$ cat config.mk
export PLATFORM = asap7
export DESIGN_NAME = dvs_aer_transmitter
export DESIGN_NICKNAME = d
export VERILOG_FILES = /design/src/rtl/dvs_aer_transmitter.sv
export SDC_FILE = /design/constraint.sdc
export NUM_CORES = 1
export LEC_CHECK = 0
export BUFFER_PORTS_ARGS = -buffer_cell BUFx4_ASAP7_75t_R
export CAP_MARGIN = 20
export CORE_AREA = 3 3 9.9 10.1
export CORNER = TC
export CTS_CLUSTER_SIZE = 40
export DETAILED_ROUTE_END_ITERATION = 12
export DIE_AREA = 0 0 12.9 13.1
export PLACE_DENSITY = 0.8
export SYNTH_ARGS = -nofsm -noshare
export SYNTH_HDL_FRONTEND = slang
export SYNTH_SLANG_ARGS = --single-unit
$ cat constraint.sdc
# times in ps, capacitances in fF
create_clock -name clk -period 282 [get_ports clk]
set_input_delay 56.4 -clock clk [delete_from_list [all_inputs] [get_ports clk]]
set_output_delay 56.4 -clock clk [all_outputs]
set_load 1 [all_outputs]
$ cat src/rtl/dvs_aer_transmitter.sv
// AER sender: serializes (x, y, pol) pixel events into Y/X words over a four-phase REQ/ACK bus.
// Optional row coalescing (Y word skipped for an unchanged row) is built when DVS_AER_TX_ROW_SKIP_EN is defined.
//
// state   | meaning
// --------+---------------------------------------------------------
// IDLE    | evt_ready high, waiting for an event
// Y_SETUP | Y word on the bus, waiting out the setup time
// Y_REQ   | req high, waiting for ack_s high
// Y_REL   | req low, waiting for ack_s low
// X_SETUP | X word on the bus, waiting out the setup time
// X_REQ   | req high, waiting for ack_s high
// X_REL   | req low, waiting for ack_s low, then back to IDLE
module dvs_aer_transmitter #(
    parameter int SETUP_CYCLES       = 1,
    parameter int ROW_TIMEOUT_CYCLES = 64
) (
    input  logic       clk,
    input  logic       rst_n,
    input  logic       evt_valid,
    output logic       evt_ready,
    input  logic [8:0] evt_x,
    input  logic [8:0] evt_y,
    input  logic       evt_pol,
    output logic       evt_drop,
    output logic [9:0] aer,
    output logic       xsel,
    output logic       req,
    input  logic       ack
);

    // Sensor array size (DAVIS346-class), mirrored from dvs_ravens_pkg.
    localparam logic [8:0] DVS_WIDTH_PXLS  = 9'd346;
    localparam logic [8:0] DVS_HEIGHT_PXLS = 9'd260;
    localparam logic [3:0] SETUP_LOAD      = 4'(SETUP_CYCLES - 1);

    typedef enum logic [2:0] {
        IDLE, Y_SETUP, Y_REQ, Y_REL, X_SETUP, X_REQ, X_REL
    } state_t;

    state_t     state, state_nxt;
    logic [9:0] aer_nxt;
    logic       xsel_nxt, req_nxt, ready_nxt, drop_nxt;
    logic [3:0] setup_cnt, setup_cnt_nxt;
    logic [8:0] cap_x, cap_y;
    logic       cap_pol;
    logic       ack_meta, ack_s;
    logic       accept, in_range, row_hit;

    assign accept   = evt_valid && evt_ready;
    assign in_range = (evt_x < DVS_WIDTH_PXLS) && (evt_y < DVS_HEIGHT_PXLS);

    always_ff @(posedge clk or negedge rst_n) begin
        if (!rst_n) begin
            ack_meta <= 1'b0;
            ack_s    <= 1'b0;
        end else begin
            ack_meta <= ack;
            ack_s    <= ack_meta;
        end
    end

`ifdef DVS_AER_TX_ROW_SKIP_EN
    logic        row_valid;
    logic [8:0]  last_y;
    logic [15:0] row_tmr;

    // Uses the pre-clear row_valid, so an accept on the timeout cycle still hits.
    assign row_hit = row_valid && (evt_y == last_y);

    // Down-counter of idle cycles; reaching terminal count drops the cached row.
    always_ff @(posedge clk or negedge rst_n) begin
        if (!rst_n) begin
            row_valid <= 1'b0;
            last_y    <= 9'd0;
            row_tmr   <= 16'(ROW_TIMEOUT_CYCLES);
        end else begin
            if (accept) begin
                row_tmr <= 16'(ROW_TIMEOUT_CYCLES);
            end else if (state == IDLE && row_tmr != 16'd0) begin
                row_tmr <= row_tmr - 16'd1;
                if (row_tmr == 16'd1) begin
                    row_valid <= 1'b0;
                end
            end
            if (state == X_REL && !ack_s) begin
                row_valid <= 1'b1;
                last_y    <= cap_y;
            end
        end
    end
`else
    assign row_hit = 1'b0;
`endif

    always_comb begin
        state_nxt     = state;
        aer_nxt       = aer;
        xsel_nxt      = xsel;
        req_nxt       = req;
        drop_nxt      = 1'b0;
        setup_cnt_nxt = setup_cnt;
        case (state)
            IDLE: begin
                if (accept) begin
                    if (!in_range) begin
                        drop_nxt = 1'b1;
                    end else if (row_hit) begin
                        state_nxt     = X_SETUP;
                        aer_nxt       = {evt_x, evt_pol};
                        xsel_nxt      = 1'b1;
                        setup_cnt_nxt = SETUP_LOAD;
                    end else begin
                        state_nxt     = Y_SETUP;
                        aer_nxt       = {1'b0, evt_y};
                        xsel_nxt      = 1'b0;
                        setup_cnt_nxt = SETUP_LOAD;
                    end
                end
            end
            // req is only raised once ack_s is low, preserving the four-phase order.
            Y_SETUP, X_SETUP: begin
                if (setup_cnt != 4'd0) begin
                    setup_cnt_nxt = setup_cnt - 4'd1;
                end else if (!ack_s) begin
                    state_nxt = (state == Y_SETUP) ? Y_REQ : X_REQ;
                    req_nxt   = 1'b1;
                end
            end
            Y_REQ, X_REQ: begin
                if (ack_s) begin
                    state_nxt = (state == Y_REQ) ? Y_REL : X_REL;
                    req_nxt   = 1'b0;
                end
            end
            Y_REL: begin
                if (!ack_s) begin
                    state_nxt     = X_SETUP;
                    aer_nxt       = {cap_x, cap_pol};
                    xsel_nxt      = 1'b1;
                    setup_cnt_nxt = SETUP_LOAD;
                end
            end
            X_REL: begin
                if (!ack_s) begin
                    state_nxt = IDLE;
                end
            end
            default: state_nxt = IDLE;
        endcase
        ready_nxt = (state_nxt == IDLE);
    end

    always_ff @(posedge clk or negedge rst_n) begin
        if (!rst_n) begin
            state <= IDLE;
        end else begin
            state <= state_nxt;
        end
    end

    always_ff @(posedge clk or negedge rst_n) begin
        if (!rst_n) begin
            aer       <= 10'd0;
            xsel      <= 1'b0;
            req       <= 1'b0;
            evt_ready <= 1'b0;
            evt_drop  <= 1'b0;
            setup_cnt <= 4'd0;
            cap_x     <= 9'd0;
            cap_y     <= 9'd0;
            cap_pol   <= 1'b0;
        end else begin
            aer       <= aer_nxt;
            xsel      <= xsel_nxt;
            req       <= req_nxt;
            evt_ready <= ready_nxt;
            evt_drop  <= drop_nxt;
            setup_cnt <= setup_cnt_nxt;
            if (accept && in_range) begin
                cap_x   <= evt_x;
                cap_y   <= evt_y;
                cap_pol <= evt_pol;
            end
        end
    end

endmodule

==> results.txt, run 1 <==
Status: finished clean
Max_cap viols: 0
Clock share of power: 0.125
Fraction of layout cells with a size suffix above 1: 0.3455
Detailed Place HPWL: 435.6 um
Post-Syn Instances: 165
Avg Vias per Cell: 6.034
Worst flop-to-flop path endpoint: setup_cnt[0]
Core footprint: 46.29 sq um
Pwr dens: 19890 nW/um^2
Diodes inserted: 0
Post-Syn Area: 24.92 sq um
Initial cell density of the core: 0.5383
Worst skew pair latency: 51 ps
Final WL: 532 um
Setup Buffers After CTS: 0
Global-route usage over all layers: 0.03962
H-tree levels: 2
Unrepaired setup endpoints after global routing: false
Layout fillers: 272
Synth Area per Inst: 0.1510 sq um
Lkg Pwr: 22.36 nW
Worst setup EP type: flip-flop
Rel. slew slack: 0.7063
Synth top area cells: DFFASRHQNx1, AOI221x1, OA21x2
Fin crit period: 252.4 ps
Gpl congestion: 0.5360
Worst path top cell family by delay: simple AND/OR/NAND/NOR gates
Top-count cell post-synth: DFFASRHQNx1
Port bufs: 36
CTS Buf Count: 5
CP peak stage delay: 81 ps
Yosys reg bits: 33
Final Hold Viols: 0
# hold bufs at CTS: 0
Psw: 0.0002290 W
CP arrival: 286 ps
Vias: 1786
Synth area leader: DFFASRHQNx1
Switch share: 0.3520
Slowest CP cell: DFFASRHQNx1
Yosys top cell area share: 0.5020
Reg clk slew, reported paths: 31 ps
First DRT Iteration DRCs: 67
Slew Limit Fails: 0
Largest net degree at the start of global routing: 34
Drt first pass iters: 2
Critical Path Source Type: flip-flop
Clock sink count: 33
Most common cell on crit path: OR4x1
Sequential Power Share: 0.386
Worst-path maximum fanout: 5
DIE AREA: 169.0 sq um
Critical Path Start: state[0]
Post-synth top flop: DFFASRHQNx1
CTS resizes: 0
Post-synthesis async set-or-reset flop share: 1.000
Max VDD drop: 3963 uV
Row Count: 25
Reg2reg start: state[0]
GRT overflow: 0
Slew at the pin closest to its max-slew limit: 93.99 ps
CTS tree: built
Crit Path Class: flip-flop to flip-flop
Pint: 0.0004215 W
Gate power share: 0.489
Register area share after synthesis: 0.5020
Post-synth top cells: DFFASRHQNx1, INVx1, NAND2x1, NOR2x1, OA21x2
Setup crit end: setup_cnt[0]
Flop-to-flop setup slack: 30 ps
Die Height: 13.10 um
Setup violations, final: 0
Fmax: 3.963 GHz
YS warnings: 1
Area Growth Syn to Fin: 31.31%
Final net count: 268
Reg2reg path depth: 5
CTS root buffer: BUFx2
Worst path cell trace: BUFx3, OR4x1, OA21x2, OR4x1, OAI21x1
Area after DPL: 32.03 sq um
Final Util: 0.7068
Clk_skew: 4.533 ps
Drc violations: 0
Final period util: 0.8949
Crit path depth: 5
Vias in the first global route: 1717
First-pass GRT wire length: 852 um
Detail Route Antenna Nets: 0
# IOs: 37
Chip Width: 12.90 um
Critical Path RT: 316 ps
Routed WL per cell: 1.797 um
Post-route cell area: 32.72 sq um
Worst min-delay path category: input port to asynchronous set/reset pin
Cell variety after synth: 27
Max clock buf depth: 2
WP buf/inv: 1
==> area by class of cell <==
type	instances	area, sq um	share of cell area
inverter	26	1.137	0.03476
sequential	33	12.51	0.3824
timing repair buffer	48	4.841	0.1480
tap	50	1.458	0.04456
clock buffer	7	0.6124	0.01872
multi-input combinational	98	10.64	0.3253
clock inverter	1	0.07290	0.002228
tie	33	1.443	0.04412
==> layer usage <==
layer	GRT usage	routed length, um	part of all wire	vias to the layer above
M1	-	-	-	684
M2	0.06519	162	0.30	982
M3	0.08338	271	0.51	80
M4	0.02356	51	0.096	40
M5	0.02215	47	0.088	0
M6	0	0	0	0
M7	0	0	0	-
==> worst min-delay path by stage <==
stage | startpoint | endpoint | slack (ps)
after floorplan | rst_n | ack_meta | 35
final | rst_n | setup_cnt[2] | 7
after global routing | ack | ack_meta | 4
after CTS | ack | ack_meta | 8
after detailed placement | ack_meta | ack_s | 48
after global placement | ack_meta | ack_s | 47
==> cells in the final DEF (no fill, tap or decap), drive strengths merged, types with 2 or more instances in the layout <==
| cell | count |
|---|---|
| AOI221 | 9 |
| OR2 | 2 |
| DFFASRHQN | 33 |
| OA21 | 14 |
| AO32 | 3 |
| AND4 | 2 |
| INV | 27 |
| TIEHI | 33 |
| NOR2 | 14 |
| OR3 | 3 |
| AO21 | 11 |
| OAI21 | 2 |
| BUF | 55 |
| MAJ | 2 |
| AND3 | 6 |
| NAND2 | 14 |
| AND2 | 6 |
| OR4 | 4 |
==> logic make-up (layout without fill, tap and decap cells) <==
kind of cell,after synthesis,after routing,share of synthesized area
fa+ha+maj,2,2,0.01053
compound gates,44,44,0.2235
flops,33,33,0.5020
buf+inv,33,82,0.06905
simple gates,51,51,0.1867
other cells,1,33,0.001755
xor+xnor,1,1,0.006437
==> state kept, by name, summed over array words and instances (netlist names) <==
signal     flops
evt_drop       1
setup_cnt      4
cap_pol        1
ack_meta       1
evt_ready      1
cap_x          9
xsel           1
state          3
req            1
aer           10
ack_s          1
==> power by group through the flow <==
stage	sequential [W]	clock (W)	combinational (W)
finish	0.000251	0.0000813	0.000318
global route	0.000255	0.0000865	0.000334
CTS	0.000251	0.0000814	0.000320
detailed placement	0.000256	0	0.000319
global placement	0.000255	0	0.000316
floorplan	0.000247	0	0.000230
==> through the flow <==
stage	TNS, ps	setup slack, ps	cells	total power (W)	hold WS [ps]
floorplan	0	17.67	197	0.0004780	35.24
global placement	0	1.764	288	0.0005709	47.11
detailed placement	-0.9264	-0.7587	288	0.0005750	47.96
CTS	0	31.00	296	0.0006529	7.775
global route	0	21.90	296	0.0006754	3.566
finish	0	29.64	296	0.0006506	7.443
Power figures use the tool's default switching activity.
==> run 2: changes to the inputs <==
Settings changed: CORE_AREA 3 3 9.9 10.1 to 1 1 7.9 8.1, DIE_AREA 0 0 12.9 13.1 to 0 0 8.9 9.1.
==> results.txt, run 2 (same netlist as run 1, synthesis figures left out) <==
Status: finished clean
Setup Buffers After CTS: 0 (unchanged)
CTS tree: built
DIE AREA: 80.99 sq um (-52%)
Core footprint: 48.14 sq um (+4.0%)
Non-Filler Instances: 296 (unchanged)
Slew Limit Fails: 0 (unchanged)
Max_cap viols: 0 (unchanged)
WHS: 8.663 ps (+1.220 ps)
Final period util: 0.8940 (about the same)
Fin crit period: 252.1 ps (-0.2444 ps)
Clock sink count: 33 (unchanged)
Routed WL per cell: 1.459 um (-19%)
Slew at the pin closest to its max-slew limit: 83.92 ps (-10.07 ps)
Global-route usage over all layers: 0.07174 (+0.03212)
Worst skew pair latency: 50 ps (about the same)
Worst-path maximum fanout: 10 (+5)
First DRT Iteration DRCs: 18 (-73%)
Drt first pass iters: 3 (+1)
Max reg flops: 10 (unchanged)
Clock share of power: 0.147 (+0.022)
Max VDD drop: 4183 uV (+5.6%)
# hold bufs at CTS: 0 (unchanged)
Setup violations, final: 0 (unchanged)
Area Growth Syn to Fin: 31.48%
Port bufs: 36 (unchanged)
Final Hold Viols: 0 (unchanged)
Placed insts: 288 (unchanged)
Fmax: 3.966 GHz (about the same)
Reg clk slew, reported paths: 33 ps (+2 ps)
Top flop regs: aer (10), cap_x (9), setup_cnt (4)
Avg Vias per Cell: 5.899 (-2.2%)
Worst min-delay path category: input port to asynchronous set/reset pin
Rel. slew slack: 0.7378 (+0.03148)
H-tree levels: 2 (unchanged)
Vias in the first global route: 1714 (-0.17%)
Fraction of layout cells with a size suffix above 1: 0.3402 (-0.005365)
Gpl congestion: 0.5088 (-5.1%)
Critical Path RT: 328 ps (+12 ps)
Final WL: 432 um (-19%)
CP arrival: 298 ps (+12 ps)
Initial cell density of the core: 0.5176 (-0.02071)
Top reg by flops: aer
Vias: 1746 (-2.2%)
Crit Path Class: flip-flop to flip-flop
Pwr dens: 20130 nW/um^2 (+1.2%)
# IOs: 37 (unchanged)
Worst setup EP type: flip-flop
Drc violations: 0 (unchanged)
Detailed Place HPWL: 335.5 um (-23%)
Largest net degree at the start of global routing: 34 (unchanged)
Lkg Pwr: 22.36 nW (about the same)
Clk_skew: 4.030 ps (-0.5022 ps)
Most frequent cells in the layout: BUFx4, DFFASRHQNx1, TIEHIx1
Die Height: 9.100 um (-31%)
Row Count: 26 (+4.0%)
Critical Path Source Type: flip-flop
Pint: 0.0004345 W (+3.1%)
CTS root buffer: BUFx2
Sequential Power Share: 0.383 (-0.003)
CTS resizes: 0 (unchanged)
First-pass GRT wire length: 727 um (-15%)
Switch share: 0.3411 (-0.01095)
Chip Width: 8.900 um (-31%)
Unrepaired setup endpoints after global routing: false
Final net count: 266 (-0.75%)
Max clock buf depth: 2 (unchanged)
Detail Route Antenna Nets: 0 (unchanged)
GRT overflow: 0 (unchanged)
Gate power share: 0.470 (-0.019)
Most common cell after layout, fill and taps aside: BUFx4
CTS Buf Count: 5 (unchanged)
Diodes inserted: 0 (unchanged)
Psw: 0.0002249 W (-1.8%)
## run 2: changes by cell type in the layout (fill, tap and decap cells not counted)
cell / change
BUFx10: +2
BUFx3: -2
BUFx8: -1
INVx3: -1
## run 2: per-stage QoR
| step | utilization | setup TNS [ps] | cell area [sq um] | setup slack [ps] | total power [W] |
|---|---|---|---|---|---|
| 3_5_place_dp | 0.6629 | -3.366 | 31.92 | -1.566 | 0.0005666 |
| 3_3_place_gp | 0.6629 | 0 | 31.92 | 0.6803 | 0.0005636 |
| 5_1_grt | 0.6805 | 0 | 32.76 | 23.35 | 0.0006850 |
| 4_1_cts | 0.6805 | 0 | 32.76 | 32.16 | 0.0006611 |
| 2_1_floorplan | - | 0 | 26.32 | 17.67 | 0.0004780 |
| 6_report | 0.6805 | 0 | 32.76 | 29.88 | 0.0006594 |
## run 2: layout make-up
class                      count  area, sq um
tie                           33        1.443
fill                         267        15.38
timing repair buffer          46        4.666
clock buffer                   8       0.8456
multi-input combinational     98        10.64
inverter                      26        1.137
tap                           52        1.516
sequential                    33        12.51
## run 2: path summary, 6_finish.rpt
check	depth (start not counted)	slack [ps]	from	endpoint
setup / recovery	5	30	state[1]	aer[4]
max in group asynchronous	1	238	rst_n	ack_meta
setup reg to reg	5	30	state[1]	aer[4]
hold / removal	1	9	rst_n	aer[0]
hold reg to reg	1	46	ack_meta	ack_s
min in group clk	1	10	ack	ack_meta
## run 2: worst max-delay path, stage by stage (launching register included)
cell and delay, ps:
DFFASRHQNx1 67, BUFx3 32, INVx1 23, AND4x1 67
BUFx3 37, AOI221x1 19
## run 2: per-layer routing
layer | part of all wire | wire length [um] | GRT usage | vias to the layer above
M3 | 0.47 | 203 | 0.1376 | 82
M4 | 0.083 | 36 | 0.02826 | 24
M6 | 0 | 0 | 0 | 0
M7 | 0 | 0 | 0 | -
M1 | - | - | - | 680
M5 | 0.058 | 25 | 0.02824 | 0
M2 | 0.38 | 166 | 0.1586 | 960
## run 2: power groups by stage
stage,combinational [W],clock [W],sequential [W]
final,0.000310,0.0000969,0.000252
after detailed placement,0.000310,0,0.000257
after global placement,0.000308,0,0.000256
after floorplan,0.000230,0,0.000247
after CTS,0.000311,0.0000976,0.000252
after global routing,0.000328,0.000102,0.000256
